`config.mk`:
```
export PLATFORM = ihp-sg13g2
export DESIGN_NAME = complex_beat_gatherer
export DESIGN_NICKNAME = d
export VERILOG_FILES = /design/src/rtl/complex_beat_gatherer.sv
export SDC_FILE = /design/constraint.sdc
export NUM_CORES = 2
export LEC_CHECK = 0
export BUFFER_PORTS_ARGS = -buffer_cell sg13g2_buf_2
export CAP_MARGIN = 20
export CORE_UTILIZATION = 45
export DETAILED_ROUTE_END_ITERATION = 16
export GPL_ROUTABILITY_DRIVEN = 1
export SETUP_SLACK_MARGIN = 0.3
export SYNTH_ARGS = -nofsm -noshare
export SYNTH_HDL_FRONTEND = slang
export SYNTH_SLANG_ARGS = --single-unit
```
`constraint.sdc`:
```
create_clock -name clk -period 1.68 [get_ports clk]
set_clock_uncertainty 0.15 [all_clocks]
set_input_delay 0.252 -clock clk [delete_from_list [all_inputs] [get_ports clk]]
set_output_delay 0.252 -clock clk [all_outputs]
set_load 0.02 [all_outputs]
```
`src/rtl/complex_beat_gatherer.sv`:
```
// complex_beat_gatherer: gathers no_of_beats input beats of BW bits into one
// OW-bit word, with valid/ready on both sides, a single output holding slot,
// configurable fill order and flush of a partially filled word.
//
// Ports:
//   clk, rst            rising-edge clock, synchronous active-high reset
//   in, in_valid        input beat and its valid
//   in_ready            gatherer accepts a beat this cycle (from registers only)
//   flush               emit the current partial word
//   out, out_valid      holding slot contents and occupancy
//   out_ready           consumer takes the slot this cycle
//   out_partial         slot word came from a flush
//   out_beats           valid beats in the slot word
//   beat_count          beats currently in the accumulator
module complex_beat_gatherer #(
  parameter int unsigned no_of_units   = 4,
  parameter int unsigned element_width = 64,
  parameter int unsigned no_of_beats   = 2,
  parameter bit          lsb_first     = 1'b1,
  localparam int unsigned BW = element_width * no_of_units,
  localparam int unsigned OW = BW * no_of_beats,
  localparam int unsigned CW = $clog2(no_of_beats + 1)
) (
  input  logic          clk,
  input  logic          rst,
  input  logic [BW-1:0] in,
  input  logic          in_valid,
  output logic          in_ready,
  input  logic          flush,
  output logic [OW-1:0] out,
  output logic          out_valid,
  input  logic          out_ready,
  output logic          out_partial,
  output logic [CW-1:0] out_beats,
  output logic [CW-1:0] beat_count
);

  localparam logic [0:0] FILL      = 1'b0;
  localparam logic [0:0] HOLD_FULL = 1'b1;

  localparam logic [CW-1:0] NB    = CW'(no_of_beats);
  localparam logic [CW-1:0] NB_M1 = CW'(no_of_beats - 1);

  logic [0:0]    state_q, state_d;
  logic [OW-1:0] acc_q, acc_d, acc_w;
  logic [CW-1:0] cnt_q, cnt_d, cnt_w;
  logic          flush_pending_q, flush_pending_d;
  logic [OW-1:0] out_q, out_d;
  logic          out_valid_q, out_valid_d;
  logic          out_partial_q, out_partial_d;
  logic [CW-1:0] out_beats_q, out_beats_d;

  logic          accept;
  logic          xfer;
  logic          slot_free;
  logic          emit;
  logic [CW-1:0] slot_pos;

  // Ready depends only on registered state, never on in_valid.
  assign in_ready = (state_q != HOLD_FULL) & ~flush_pending_q;

  // Next-state and slot-load decision.
  always_comb begin
    accept          = in_valid & in_ready;
    xfer            = out_valid_q & out_ready;
    slot_free       = ~out_valid_q | out_ready;
    slot_pos        = lsb_first ? cnt_q : (NB_M1 - cnt_q);
    acc_w           = acc_q;
    cnt_w           = cnt_q;
    emit            = 1'b0;
    state_d         = state_q;
    flush_pending_d = flush_pending_q;
    out_d           = out_q;
    out_valid_d     = out_valid_q & ~out_ready;
    out_partial_d   = out_partial_q;
    out_beats_d     = out_beats_q;

    // Beat k lands in its slice; accept only happens in FILL with count < NB.
    if (accept) begin
      for (int unsigned k = 0; k < no_of_beats; k++) begin
        if (slot_pos == CW'(k)) acc_w[k*BW +: BW] = in;
      end
      cnt_w = cnt_q + CW'(1);
    end

    case (state_q)
      HOLD_FULL: begin
        if (xfer) begin
          emit    = 1'b1;
          state_d = FILL;
        end
      end
      default: begin
        if (flush_pending_q) begin
          // No beats are accepted while pending, so acc_w/cnt_w hold the partial word.
          if (slot_free) begin
            emit            = 1'b1;
            flush_pending_d = 1'b0;
          end
        end else if (cnt_w == NB) begin
          if (slot_free) emit = 1'b1;
          else           state_d = HOLD_FULL;
        end else if (flush && (cnt_w != '0)) begin
          if (slot_free) emit = 1'b1;
          else           flush_pending_d = 1'b1;
        end
      end
    endcase

    acc_d = acc_w;
    cnt_d = cnt_w;

    // Unfilled slices are already zero because the accumulator clears on every emit.
    if (emit) begin
      out_d         = acc_w;
      out_valid_d   = 1'b1;
      out_partial_d = (cnt_w != NB);
      out_beats_d   = cnt_w;
      acc_d         = '0;
      cnt_d         = '0;
    end
  end

  // State and output registers.
  always_ff @(posedge clk) begin
    if (rst) begin
      state_q         <= FILL;
      acc_q           <= '0;
      cnt_q           <= '0;
      flush_pending_q <= 1'b0;
      out_q           <= '0;
      out_valid_q     <= 1'b0;
      out_partial_q   <= 1'b0;
      out_beats_q     <= '0;
    end else begin
      state_q         <= state_d;
      acc_q           <= acc_d;
      cnt_q           <= cnt_d;
      flush_pending_q <= flush_pending_d;
      out_q           <= out_d;
      out_valid_q     <= out_valid_d;
      out_partial_q   <= out_partial_d;
      out_beats_q     <= out_beats_d;
    end
  end

  assign out         = out_q;
  assign out_valid   = out_valid_q;
  assign out_partial = out_partial_q;
  assign out_beats   = out_beats_q;
  assign beat_count  = cnt_q;

endmodule
```
==> impl_metrics.ini <==
[min_path]
hp-class = in2reg

[die]
row_count = 132
die_y_um = 538
start_util = 0.454
tap_cells = 0
io_pins = 780
core_area_um2 = 251000
fp.dieArea_um2 = 289000
die_w_um = 538

[synthesis]
synth_area_leaders = dfrbpq_1 44%, or4_1 6.5%, a21oi_1 6.1%
ys_warn_count = 1
netlist_area_um2 = 114000
syn_inst = 6818
ys_ff_latch = 1032
yosysSeqAreaShare = 0.445
yosysTopAreaCell = dfrbpq_1
synth_area_per_cell_um2 = 16.7
synth_top_area_frac = 0.445
ys_types = 37

[routing]
top_layer_used = Metal5
vias = 63312
dr.pass1.iters = 5
avgRoutedWirePerCell_um = 33.4
ant_nets = 0
wl_um = 330000
drtIter0Drc = 5055
drcViolationCount = 0
dr_wl_metal4_um = 20800
wl_metal2_um = 159000
dr_wl_metal3_um = 150000
viasPerCell = 6.40

[grt]
grt_pass1_vias = 61370
grt_first_pass_wirelength_um = 474000
grt_antenna_before_repair = 3
overflow = 0
grtUsageTotal = 0.139
grt_max_degree = 17

[cells_and_area]
final_area_um2 = 160000
drive_gt1_frac = 0.296
area_growth_pct = 40.4
final_common_cell = buf_2
n_antenna_cell = 0
fin_nets = 10151
final_util = 0.637
fill_cells = 11913
final_cell_mix = 1139 x buf_2, 1032 x tiehi, 1028 x dfrbpq_1, 679 x buf_1, 516 x o21ai_1

[setup_path]
cp.arrival_ns = 1.79
critical_path.max_stage_delay_ns = 0.27
worst_path_most_repeated_cell = buf_8
start_kind = flip-flop
cp_max_fo = 7
crit_path_end_kind = flip-flop
critPathSlowestCell = or4_1
path_class = reg2reg
path_cells = or2_2, buf_8, or4_1, buf_8, buf_8, buf_16, buf_16, mux2_2, a21oi_2
cp.required_ns = 1.83

[sta]
relSlewSlack = 0.891
worstMarginPinSlew_ns = 0.273
period_share = 0.976
final_max_slew_viol_count = 0
drv_fanout = 1
fmax_ghz = 0.610
period_minus_slack_ns = 1.64
rsz0062_at_grt = true
hold_viol_final = 0
setup_violations = 0

[clock_tree]
insertion_delay_ns = 0.43
cts.sinks = 1032
cts_made_buffers = 178
cts-root-buf = buf_16
clockBufferDepth = 4
htree_num_levels = 5
path_clk_slew_ns = 0.02
cts_tree = built

[placement]
routabilityCongestion = 0.559
numPortBuffers = 779
hpwl_um = 253000
placed_cell_area_um2 = 134000

[power]
irDropWorstVdd_uv = 15700
cellPowerDensity_nw_per_um2 = 516
leakagePower_nw = 7140

[run_status]
violations = fanout limit
status = complete, but fails checks

[run]
cap_violations = 0
path summary, 6_finish.rpt:
check / from / to / slack, ns / depth (start not counted)
min reg2reg: out_beats[0] / out_beats[0] / 0.15 / 2
max reg2reg: state_q / out[20] / 0.04 / 9
min: in_valid / state_q / 0.14 / 5
max: state_q / out[20] / 0.04 / 9
cells by family (layout without fill, tap and decap cells):
kind of cell	Yosys count	in the layout	share of synthesized area
other	1	1032	0.0000638
xor gates and xnor gates	2	2	0.000255
muxes	257	257	0.0410
buffers and inverters	1393	3433	0.129
AOI/OAI and AO/OA	1294	1294	0.104
DFF	1032	1032	0.445
and+or+nand+nor	2839	2839	0.281
report_power, final:
| part | switching [W] | internal (W) | total [W] |
|---|---|---|---|
| clock network | 0.00800 | 0.0155 | 0.0235 |
| registers | 0.00173 | 0.0367 | 0.0384 |
| logic | 0.0101 | 0.0104 | 0.0205 |
metal layers:
| metal | GRT usage | vias to the layer above |
|---|---|---|
| Metal1 | - | 30673 |
| Metal2 | 0.323 | 29538 |
| Metal3 | 0.231 | 3029 |
| Metal4 | 0.00974 | 72 |
| Metal5 | 0 | - |
Yosys cell counts, drive strengths merged:
master  count
and3        2
a22oi       1
nor3      516
a21o        2
nand3b    514
inv       517
a21oi     773
or2         2
nor2b       1
nor4      256
or4       513
and2        1
mux2      257
nand2       3
nand4     512
xor2        1
a221oi      2
xnor2       1
or3         1
nand2b      2
nand3       2
dfrbpq   1032
and4        2
tiehi       1
o21ai     516
nor2      512
buf       876
final cells by class:
class,count,area [µm²],share of cell area
Tie cell,1032,7490,0.0469
Sequential cell,1032,50600,0.317
Inverter,517,2830,0.0177
Clock buffer,179,8120,0.0509
Timing Repair Buffer,2737,38600,0.242
Multi-Input combinational cell,4392,52000,0.326
per-stage QoR:
| stage | power [W] | hold WS [ns] | TNS, ns | instances | setup slack [ns] |
|---|---|---|---|---|---|
| floorplan | 0.0491 | 0.145 | 0 | 7849 | 0.257 |
| global placement | 0.0544 | 0.133 | -2.06 | 9278 | -0.114 |
| detailed placement | 0.0547 | 0.145 | -19.01 | 9295 | -0.201 |
| CTS | 0.0797 | 0.00835 | 0 | 9784 | 0.0286 |
| global route | 0.0850 | 0.0553 | -0.259 | 9889 | -0.0248 |
| finish | 0.0824 | 0.139 | 0 | 9889 | 0.0399 |
flip-flops by register name, summed over array words and instances (netlist names):
register / count
out_valid: 1
acc_q: 512
state_q: 1
beat_count: 2
out: 512
out_partial: 1
flush_pending_q: 1
out_beats: 2
worst max-delay path: cells and delay by family (launching register included):
kind            cells  cell delay [ns]
compound gates      1             0.07
simple gates        2             0.43
flops               1             0.18
buf+inv             5             0.48
mux                 1             0.17
repair_timing:
action | CTS | global route
resized for setup | 469 | 1016
setup endpoints to repair | 1045 | 1083
hold endpoints to repair | 965 | 0
pin swaps | 97 | 290
setup buffers | 51 | 105
hold buffers | 259 | 0
Note: power is estimated with default switching activity, not from simulation.
